--- src/rtl/serial_subtractor_pkg.sv ---
// Shared types and defaults for the bit-serial subtractor.
package serial_sub_pkg;

    localparam int DEFAULT_WIDTH = 8;

    // 2'd3 is unused; the FSM recovers from it to IDLE.
    typedef enum logic [1:0] {
        IDLE  = 2'd0,
        SHIFT = 2'd1,
        DONE  = 2'd2
    } state_e;

endpackage

--- src/rtl/serial_subtractor_if.sv ---
// Request/result bundle between a requester (master) and the serial subtractor (slave).
interface serial_subtractor_if
    import serial_sub_pkg::*;
#(
    parameter int WIDTH = DEFAULT_WIDTH
);

    logic             start;
    logic [WIDTH-1:0] a;
    logic [WIDTH-1:0] b;
    logic             busy;
    logic             done;
    logic [WIDTH-1:0] diff;
    logic             borrow_out;

    modport master (
        output start, a, b,
        input  busy, done, diff, borrow_out
    );

    modport slave (
        input  start, a, b,
        output busy, done, diff, borrow_out
    );

endinterface

--- src/rtl/serial_subtractor_cell.sv ---
// Single-bit full subtractor: d = x - y - bin, bout set when the bit underflows.
module full_sub_cell (
    input  logic x,
    input  logic y,
    input  logic bin,
    output logic d,
    output logic bout
);

    assign d    = x ^ y ^ bin;
    assign bout = (~x & y) | (~(x ^ y) & bin);

endmodule

--- src/rtl/serial_subtractor.sv ---
// Bit-serial a - b: one full subtractor cell iterated LSB-first over WIDTH clocks.
module serial_subtractor
    import serial_sub_pkg::*;
#(
    parameter int WIDTH = DEFAULT_WIDTH
) (
    input  logic                clk,
    input  logic                rst,
    serial_subtractor_if.slave  bus
);

    localparam int CNT_W = $clog2(WIDTH + 1);

    state_e             state_q, state_d;
    logic [WIDTH-1:0]   a_sh_q, b_sh_q, d_sh_q, d_sh_d;
    logic [WIDTH-1:0]   diff_q;
    logic               bor_q, borrow_q;
    logic [CNT_W-1:0]   cnt_q;
    logic               last;
    logic               cell_d, cell_bout;
    logic               busy, done;

    full_sub_cell u_cell (
        .x    (a_sh_q[0]),
        .y    (b_sh_q[0]),
        .bin  (bor_q),
        .d    (cell_d),
        .bout (cell_bout)
    );

    assign last   = (cnt_q == CNT_W'(WIDTH - 1));
    assign d_sh_d = {cell_d, d_sh_q[WIDTH-1:1]};

    always_ff @(posedge clk or posedge rst) begin
        if (rst) begin
            state_q <= IDLE;
        end else begin
            state_q <= state_d;
        end
    end

    always_comb begin
        state_d = state_q;
        case (state_q)
            IDLE:    if (bus.start) state_d = SHIFT;
            SHIFT:   if (last) state_d = DONE;
            DONE:    state_d = IDLE;
            default: state_d = IDLE;
        endcase
    end

    always_comb begin
        busy = (state_q != IDLE);
        done = (state_q == DONE);
    end

    // Result registers are written only on the final shift, so they hold across idle periods.
    always_ff @(posedge clk or posedge rst) begin
        if (rst) begin
            a_sh_q   <= '0;
            b_sh_q   <= '0;
            d_sh_q   <= '0;
            bor_q    <= 1'b0;
            cnt_q    <= '0;
            diff_q   <= '0;
            borrow_q <= 1'b0;
        end else begin
            case (state_q)
                IDLE: begin
                    if (bus.start) begin
                        a_sh_q <= bus.a;
                        b_sh_q <= bus.b;
                        d_sh_q <= '0;
                        bor_q  <= 1'b0;
                        cnt_q  <= '0;
                    end
                end
                SHIFT: begin
                    a_sh_q <= a_sh_q >> 1;
                    b_sh_q <= b_sh_q >> 1;
                    d_sh_q <= d_sh_d;
                    bor_q  <= cell_bout;
                    cnt_q  <= cnt_q + CNT_W'(1);
                    if (last) begin
                        diff_q   <= d_sh_d;
                        borrow_q <= cell_bout;
                    end
                end
                default: ;
            endcase
        end
    end

    assign bus.busy       = busy;
    assign bus.done       = done;
    assign bus.diff       = diff_q;
    assign bus.borrow_out = borrow_q;

endmodule

--- src/flat_wrapper.sv ---
// flat-port wrapper written by rule: the top's interface ports become plain ports
module serial_subtractor_flat import serial_sub_pkg::*;
#(
    parameter int WIDTH = DEFAULT_WIDTH
)
  (clk, rst, bus_start, bus_a, bus_b, bus_busy, bus_done, bus_diff, bus_borrow_out);
  serial_subtractor_if #(.WIDTH(WIDTH)) bus_i ();
  input  logic clk;
  input  logic rst;
  input wire logic [$bits(bus_i.start)-1:0] bus_start;
  input wire logic [$bits(bus_i.a)-1:0] bus_a;
  input wire logic [$bits(bus_i.b)-1:0] bus_b;
  output wire logic [$bits(bus_i.busy)-1:0] bus_busy;
  output wire logic [$bits(bus_i.done)-1:0] bus_done;
  output wire logic [$bits(bus_i.diff)-1:0] bus_diff;
  output wire logic [$bits(bus_i.borrow_out)-1:0] bus_borrow_out;
  assign bus_i.start = bus_start;
  assign bus_i.a = bus_a;
  assign bus_i.b = bus_b;
  assign bus_busy = bus_i.busy;
  assign bus_done = bus_i.done;
  assign bus_diff = bus_i.diff;
  assign bus_borrow_out = bus_i.borrow_out;
  serial_subtractor #(.WIDTH(WIDTH)) u_core (.clk(clk), .rst(rst), .bus(bus_i));
endmodule
--- config.mk ---
export PLATFORM = asap7
export DESIGN_NAME = serial_subtractor_flat
export DESIGN_NICKNAME = d
export VERILOG_FILES = /design/src/rtl/serial_subtractor_pkg.sv /design/src/rtl/serial_subtractor_if.sv /design/src/rtl/serial_subtractor_cell.sv /design/src/rtl/serial_subtractor.sv /design/src/flat_wrapper.sv
export SDC_FILE = /design/constraint.sdc
export NUM_CORES = 1
export LEC_CHECK = 0
export BUFFER_PORTS_ARGS = -buffer_cell BUFx2_ASAP7_75t_R
export CAP_MARGIN = 20
export CORE_MARGIN = 0.5
export CORE_UTILIZATION = 39
export CORNER = TC
export CTS_CLUSTER_DIAMETER = 50
export CTS_CLUSTER_SIZE = 24
export DETAILED_ROUTE_END_ITERATION = 6
export HOLD_SLACK_MARGIN = 12.0
export SYNTH_ARGS = -nofsm -noshare
export SYNTH_HDL_FRONTEND = slang
export SYNTH_HIERARCHICAL = 1
export SYNTH_MINIMUM_KEEP_SIZE = 0
export SYNTH_SLANG_ARGS = --single-unit
--- constraint.sdc ---
# times in ps, capacitances in fF
create_clock -name clk -period 450 [get_ports clk]
set_clock_uncertainty 15 [all_clocks]
set_input_delay 90 -clock clk [delete_from_list [all_inputs] [get_ports clk]]
set_output_delay 90 -clock clk [all_outputs]
set_load 5 [all_outputs]
==> flow_metrics.tcl, run 1 <==
set metrics [dict create \
    run_status "finished clean" \
    post-cts-setup-buffers 0 \
    finalSetupViolCount 0 \
    viasPerCell 5.73 \
    dr.first_iter.drc_count 29 \
    cts_hold_buf 0 \
    multi_input_area_um2 10.0 \
    grtUsageTotal_pct 6.62 \
    worst_slack_ps 88.3 \
    drt_pass1_iterations 3 \
    cp.required_ps 345 \
    tightest_slew_ps 187 \
    vias 1776 \
    final-seq-area_um2 14.8 \
    hpwl_um 309 \
    p_per_area_mw_per_mm2 15800 \
    syn_to_final_growth_pct 19.4 \
    syn_inst 181 \
    cts_tree "done" \
    clk_path_buf_depth 2 \
    die-area_um2 88.6 \
    final.period_utilization_pct 80.4 \
    p_leak_nw 18.7 \
    hold_viol_final 0 \
    synth_seq_area_share_pct 53.6 \
    cts_buffers 5 \
    crit_fanout 16 \
    max-cap-violations 0 \
    clock_sinks 39 \
    fp.dieH_um 9.41 \
    fin_setup_tns_ps 0 \
    combPwrFrac_pct 49.9 \
    end_kind "output port" \
    p_total_mw 0.520 \
    design.core.area_um2 70.1 \
    arrival_ps 257 \
    boundaryPins 30 \
    gp_congestion 0.506 \
    grt_first_pass_wirelength_um 736 \
    path_clk_slew_ps 39 \
    ant_nets 0 \
    internal_power_mw 0.305 \
    syn_avg_cell_area_um2 0.152 \
    seqPwrFrac_pct 40.2 \
    slew_headroom_pct 41.7 \
    start_kind "flop" \
    insertedDiodeCount 0 \
    fmax_ghz 2.76 \
    switching_share_pct 41.3 \
    h-tree-depth 2 \
    power.switching_mw 0.214 \
    drive_above_1_share_pct 31.0 \
    rows 31 \
    syn_area_um2 27.6 \
    report.final.slew_viol_count 0 \
    drcViolationCount 0 \
    overflow 0 \
    ys_ff_latch 39 \
    die_width_um 9.41 \
    start_util_pct 39.4 \
    fillCellCount 380 \
    pre_cts_slack_ps 153 \
    routedWlPerCell_um 1.43 \
    rsz0062_at_grt "false" \
    clk_latency_ps 55 \
    path_class "flop to output port" \
    final_net_count 267 \
    synth.distinct_cells 27 \
    io_buffers 29 \
    yosysWarnings 34 \
    finalCriticalPeriod_ps 362 \
    hp-class "input pin to flop" \
    cts_resized 0 \
    wirelength_um 444 \
    root_buffer "BUFx2" \
    grt_start_max_net_pins 22 \
    grt_pass1_vias 1686 \
    clkPwrFrac_pct 9.9 \
    max-vdd-ir-drop_mv 2.85 \
]
==> per-stage QoR <==
stage                     area [um^2]  std cells  hold WS, ps  util [%]
after floorplan                  29.3        219         40.8         -
after global placement           32.4        302         42.6      46.2
after detailed placement         32.4        302         42.8      46.2
after CTS                        33.0        310         32.6      47.1
after global routing             33.0        310         32.0      47.1
final                            33.0        310         33.8      47.1
==> sequential cells by signal, indices dropped and copies added, names as in the netlist <==
| signal | flops |
|---|---|
| u_core/b_sh_q | 8 |
| u_core/state_q | 2 |
| u_core/cnt_q | 4 |
| u_core/bus.diff | 8 |
| u_core/bor_q | 1 |
| u_core/d_sh_q | 7 |
| u_core/a_sh_q | 8 |
| u_core/bus.borrow_out | 1 |
==> per-layer routing <==
metal  up-vias  track usage, %  wire (um)
M7           -               0          0
M6           0               0          0
M2        1002            14.7        185
M1         686               -          -
M3          72            13.6        226
M4          16            2.01         23
M5           0            1.85          9
==> area by class of cell <==
cell class | instances | area share, %
clock buffer | 5 | 1.11
clock inverter | 3 | 0.708
inverter | 37 | 5.40
multi-input combinational | 94 | 30.3
sequential | 39 | 44.8
tap | 62 | 5.48
tie | 39 | 5.17
timing repair buffer | 31 | 6.94
==> synth_stat cells, drive strengths merged <==
master | count | area (um^2)
AND2 | 2 | 0.175
AND3 | 2 | 0.175
AO21 | 3 | 0.262
AO22 | 2 | 0.262
AO32 | 2 | 0.233
AOI21 | 14 | 1.63
BUF | 10 | 0.991
DFFASRHQN | 39 | 14.8
FA | 1 | 0.204
INV | 37 | 1.78
NAND2 | 11 | 0.962
NOR2 | 3 | 0.262
OA21 | 12 | 1.22
OA211 | 14 | 1.63
OAI21 | 2 | 0.233
OAI22 | 6 | 0.875
OR2 | 3 | 0.262
OR3 | 15 | 1.31
OR5 | 1 | 0.131
TIEHI | 1 | 0.0437
XNOR2 | 1 | 0.160
==> cells in the final DEF, fill, tap and decap left out, types with 2 or more instances in the layout <==
cell	Yosys	routed
AOI21x1	14	14
OA21x2	12	12
TIEHIx1	1	39
DFFASRHQNx1	39	39
AO32x1	2	2
NAND2x1	11	11
BUFx3	2	2
OAI21x1	2	2
AO22x1	2	2
AO21x1	3	3
OR3x1	15	15
AND2x2	2	2
INVx3	3	5
OA211x2	14	14
AND3x1	2	2
OR2x2	3	3
OAI22x1	6	6
BUFx2	6	34
NOR2x1	3	3
INVx1	32	32
==> worst paths after layout <==
path	startpoint	to	slack (ps)	depth (start not counted)
worst max-delay path	u_core/state_q[1]	bus_done	88	3
worst min-delay path	bus_b[7]	u_core/b_sh_q[7]	34	2
worst max register to register	u_core/state_q[0]	u_core/cnt_q[1]	147	5
worst min register to register	u_core/b_sh_q[5]	u_core/b_sh_q[5]	40	1
max in group asynchronous	rst	u_core/d_sh_q[6]	259	3
min in group asynchronous	rst	u_core/b_sh_q[1]	57	2
==> power groups by stage <==
stage / Sequential (mW) / Combinational (mW) / Clock [mW]
detailed placement: 0.214 / 0.260 / 0
global placement: 0.214 / 0.259 / 0
floorplan: 0.208 / 0.236 / 0
global route: 0.213 / 0.271 / 0.0552
CTS: 0.210 / 0.261 / 0.0521
finish: 0.209 / 0.259 / 0.0514
==> critical path: stages (launching register included) <==
cell	delay, ps
DFFASRHQNx1	102
INVx3	41
AND2x2	30
BUFx2	27
==> logic make-up (layout without fill, tap and decap cells) <==
family / Yosys count / in the layout / synth area share [%]
fa+ha+maj: 1 / 1 / 0.740
simple gates: 37 / 37 / 11.9
xor+xnor: 1 / 1 / 0.581
buf+inv: 47 / 76 / 10.0
flops: 39 / 39 / 53.6
compound gates: 55 / 55 / 23.0
other cells: 1 / 39 / 0.158
(Power assumes the default switching activity.)
==> run 2, diff against run 1 <==
Clock period 450 ps to 315 ps, I/O delays scaled along.
==> flow_metrics.tcl, run 2 (same netlist as run 1, synthesis figures left out) <==
set metrics [dict create \
    die_width_um 9.41 \
    ant_nets 0 \
    finalCriticalPeriod_ps 304 \
    max-vdd-ir-drop_mv 3.83 \
    p_total_mw 0.760 \
    boundaryPins 30 \
    drive_above_1_share_pct 32.7 \
    placed_area_um2 32.6 \
    routedWlPerCell_um 1.38 \
    clock_sinks 39 \
    cts_tree "done" \
    viasPerCell 5.66 \
    fin_setup_tns_ps 0 \
    crit_fanout 17 \
    path_class "flop to output port" \
    p_per_area_mw_per_mm2 22600 \
    drcViolationCount 0 \
    grtUsageTotal_pct 6.58 \
    finalSetupViolCount 0 \
    insertedDiodeCount 0 \
    critical-path-top-delay-family "flip-flops" \
    io_buffers 29 \
    start_kind "flop" \
    hold_path_end "u_core/b_sh_q[7]" \
    fmax_ghz 3.29 \
    run_status "finished clean" \
    root_buffer "BUFx2" \
    grt_first_pass_wirelength_um 731 \
    regToRegStartpoint "u_core/cnt_q[1]" \
    report.final.slew_viol_count 0 \
    h-tree-depth 2 \
    p_leak_nw 19.7 \
    clk_path_buf_depth 2 \
    final_net_count 273 \
    hpwl_um 305 \
    hold_viol_final 0 \
    rrSetupSlack_ps 49 \
    final_design_area_no_fill_um2 33.6 \
    rsz0062_at_grt "false" \
    tightest_slew_ps 134 \
    cts_buffers 5 \
    final_cell_mix "39 x DFFASRHQNx1, 39 x TIEHIx1, 36 x BUFx2" \
    dr.first_iter.drc_count 24 \
    max-cap-violations 0 \
    end_kind "output port" \
    rows 31 \
    hold_path_startpoint "bus_b[7]" \
    path_cells "BUFx3, AND2x2, BUFx2" \
    slew_headroom_pct 58.3 \
    fillCellCount 401 \
    cp_slowest_cell "DFFASRHQNx1" \
    gp_congestion 0.488 \
    die-area_um2 88.6 \
    fp.dieH_um 9.41 \
    clk_latency_ps 54 \
    reg2reg_depth 4 \
    drt_pass1_iterations 2 \
    path_clk_slew_ps 39 \
    syn_to_final_growth_pct 21.8 \
    worstHoldPathCells 3 \
    r2r_end "u_core/bus.diff[1]" \
    path_buf_inv 2 \
    arrival_ps 226 \
    grt_pass1_vias 1692 \
    start_util_pct 39.4 \
    hp-class "input pin to flop" \
    design.core.area_um2 70.1 \
    cp.required_ps 237 \
    slowest_delay_ps 75 \
    worst_slack_ps 11.0 \
    final.period_utilization_pct 96.5 \
    pre_cts_slack_ps 50.0 \
    wirelength_um 436 \
    overflow 0 \
    grt_start_max_net_pins 40 \
    vias 1788 \
]
run 2: timing repair:
item / in CTS / in global routing
hold buffers: 2 / 0
endpoints found under the setup margin: 1 / 0
endpoints found under the hold margin: 2 / 0
gates resized for setup: 0 / 0
setup buffers: 1 / 0
run 2: final cells by class:
class	count	area [um^2]	share of cell area [%]
flip-flops and latches	39	14.8	44.0
multi-input cells	94	10.0	29.8
repair buffers	37	2.78	8.29
well taps	62	1.81	5.38
inverters	37	1.78	5.29
tie cells	39	1.71	5.08
clock buffers	6	0.569	1.69
clock inverters	2	0.175	0.521
run 2: worst max-delay path by stage:
stage	startpoint	endpoint	slack, ps	depth (start not counted)
global placement	u_core/state_q[1]	u_core/bus.diff[1]	50	4
floorplan	u_core/cnt_q[0]	u_core/bus.borrow_out	48	5
global route	u_core/state_q[0]	bus_done	3	3
finish	u_core/state_q[0]	bus_done	11	3
CTS	u_core/state_q[0]	bus_done	9	3
detailed placement	u_core/state_q[1]	u_core/bus.diff[1]	50	4
run 2: layer usage:
metal	track usage (%)	up-vias	wire length, um
M2	14.6	995	180
M1	-	698	-
M6	0	0	0
M4	2.29	16	28
M3	13.4	79	219
M7	0	-	0
M5	1.85	0	8
run 2: power by group:
group	total [mW]	internal [mW]	switching (mW)
Combinational	0.380	0.177	0.204
Clock	0.0843	0.0329	0.0515
Sequential	0.296	0.245	0.0506
run 2: per-stage QoR:
| stage | hold slack (ps) | instances | util [%] |
|---|---|---|---|
| 2_1_floorplan | 40.8 | 219 | - |
| 3_3_place_gp | 42.2 | 305 | 46.6 |
| 3_5_place_dp | 42.7 | 305 | 46.6 |
| 4_1_cts | 22.8 | 316 | 48.0 |
| 5_1_grt | 22.3 | 316 | 48.0 |
| 6_report | 24.7 | 316 | 48.0 |
run 2: worst min-delay path: cells and delay by family:
kind / cells / cell delay [ps]
buf+inv: 2 / 32
compound gates: 1 / 21
==> run 3, diff against run 2 <==
Settings changed: CAP_MARGIN 20 to 10, REMOVE_ABC_BUFFERS set to 1.
==> flow_metrics.tcl, run 3 (same netlist as run 1, synthesis figures left out) <==
set metrics [dict create \
    hpwl_um 300 \
    syn_to_final_growth_pct 22.9 \
    path_class "flop to output port" \
    die_width_um 9.41 \
    final_cell_mix "39 x DFFASRHQNx1, 39 x TIEHIx1, 36 x BUFx2" \
    cts_resized 0 \
    cp_slowest_cell "DFFASRHQNx1" \
    path_buf_inv 2 \
    reg2reg_depth 4 \
    slew_headroom_pct 62.4 \
    fmax_ghz 3.40 \
    rows 31 \
    path_cells "BUFx3, AND2x2, BUFx2" \
    clock_sinks 39 \
    critical-path-top-delay-family "flip-flops" \
    switching_share_pct 38.7 \
    wl_m4_um 30 \
    hold_viol_final 0 \
    final.period_utilization_pct 93.4 \
    fin_setup_tns_ps 0 \
    grt_first_pass_wirelength_um 755 \
    finalSetupViolCount 0 \
    final_cells 317 \
    rrSetupSlack_ps 49 \
    power.switching_mw 0.304 \
    final_util_pct 48.4 \
    crit_fanout 15 \
    root_buffer "BUFx2" \
    run_status "finished clean" \
    end_kind "output port" \
    regToRegStartpoint "u_core/cnt_q[1]" \
    die-area_um2 88.6 \
    hold_path_end "u_core/a_sh_q[7]" \
    viasPerCell 5.90 \
    vias 1869 \
    grtUsageTotal_pct 6.76 \
    rsz0062_at_grt "false" \
    start_kind "flop" \
    dp_cells 306 \
    m3RoutedLength_um 221 \
    fp.dieH_um 9.41 \
    pre_cts_slack_ps 54.4 \
    combPwrFrac_pct 49.2 \
    boundaryPins 30 \
    drt_pass1_iterations 4 \
    r2r_end "u_core/bus.diff[2]" \
    hold_path_startpoint "bus_a[7]" \
    insertedDiodeCount 0 \
    internal_power_mw 0.481 \
    overflow 0 \
    report.final.slew_viol_count 0 \
    dr.first_iter.drc_count 26 \
    path_clk_slew_ps 35 \
    final_net_count 274 \
    grt_start_max_net_pins 40 \
    tightest_slew_ps 120 \
    max-vdd-ir-drop_mv 3.98 \
    cts_buffers 5 \
    p_leak_nw 20.2 \
    gp_congestion 0.526 \
    hp-class "input pin to flop" \
    start_util_pct 39.4 \
    wl_m2_um 180 \
    routedWlPerCell_um 1.41 \
    max-cap-violations 0 \
    wirelength_um 448 \
    grt_pass1_vias 1676 \
    ant_nets 0 \
    h-tree-depth 2 \
    drcViolationCount 0 \
    cts_tree "done" \
    fillCellCount 396 \
    clkPwrFrac_pct 13.3 \
    clk_latency_ps 54 \
    p_per_area_mw_per_mm2 23100 \
    design.core.area_um2 70.1 \
    placed_area_um2 32.7 \
    worst_slack_ps 20.7 \
    slowest_delay_ps 71 \
    arrival_ps 216 \
    final_design_area_no_fill_um2 33.9 \
    seqPwrFrac_pct 37.6 \
    worstHoldPathCells 3 \
    cp.required_ps 237 \
    clk_path_buf_depth 2 \
    io_buffers 29 \
    drive_above_1_share_pct 32.9 \
    finalCriticalPeriod_ps 294 \
]
run 3: changes by cell type in the layout (fill, tap and decap cells not counted), sizes merged:
cell / change
BUF: +3
INV: -2
run 3: area by class of cell:
cell class | count | area, um^2 | area share, %
clock buffer | 8 | 0.977 | 2.88
timing repair buffer | 38 | 2.87 | 8.47
multi-input combinational | 94 | 10.0 | 29.5
tap | 62 | 1.81 | 5.33
sequential | 39 | 14.8 | 43.6
inverter | 37 | 1.78 | 5.24
tie | 39 | 1.71 | 5.03
run 3: tightest hold or removal path, cell delays in order:
cell,delay [ps]
BUFx2,15
BUFx2,17
AO22x1,20
run 3: how the worst max path moves through the flow:
stage | cells past startpoint | startpoint | to | slack [ps]
2_1_floorplan | 4 | u_core/state_q[0] | u_core/cnt_q[1] | 9
3_3_place_gp | 4 | u_core/cnt_q[1] | u_core/bus.diff[0] | 56
3_5_place_dp | 4 | u_core/state_q[0] | u_core/a_sh_q[1] | 54
4_1_cts | 3 | u_core/state_q[0] | bus_done | 2
5_1_grt | 3 | u_core/state_q[0] | bus_done | 10
6_report | 3 | u_core/state_q[0] | bus_done | 21
run 3: metal layers:
metal,GRT usage [%],share of wire [%],vias to the layer above
M7,0,0,-
M6,0,0,0
M5,2.62,3.3,0
M4,1.77,6.7,23
M3,12.7,49,86
M2,16.2,40,1060
M1,-,-,700
run 3: stage by stage:
step | total power [mW] | hold slack (ps)
2_1_floorplan | 0.615 | 40.8
3_3_place_gp | 0.682 | 42.3
3_5_place_dp | 0.684 | 42.8
4_1_cts | 0.787 | 24.5
5_1_grt | 0.816 | 22.4
6_report | 0.784 | 27.3
run 3: power groups by stage:
stage	registers, mW	clock network, mW	logic (mW)
floorplan	0.307	0	0.308
global placement	0.302	0	0.380
detailed placement	0.303	0	0.381
CTS	0.297	0.106	0.384
global route	0.300	0.110	0.407
finish	0.295	0.104	0.386
run 3: what timing repair did:
item | 4_1_cts | 5_1_grt
setup buffers | 0 | 1
hold buffers | 2 | 0
endpoints found under the setup margin | 0 | 1
endpoints found under the hold margin | 2 | 0
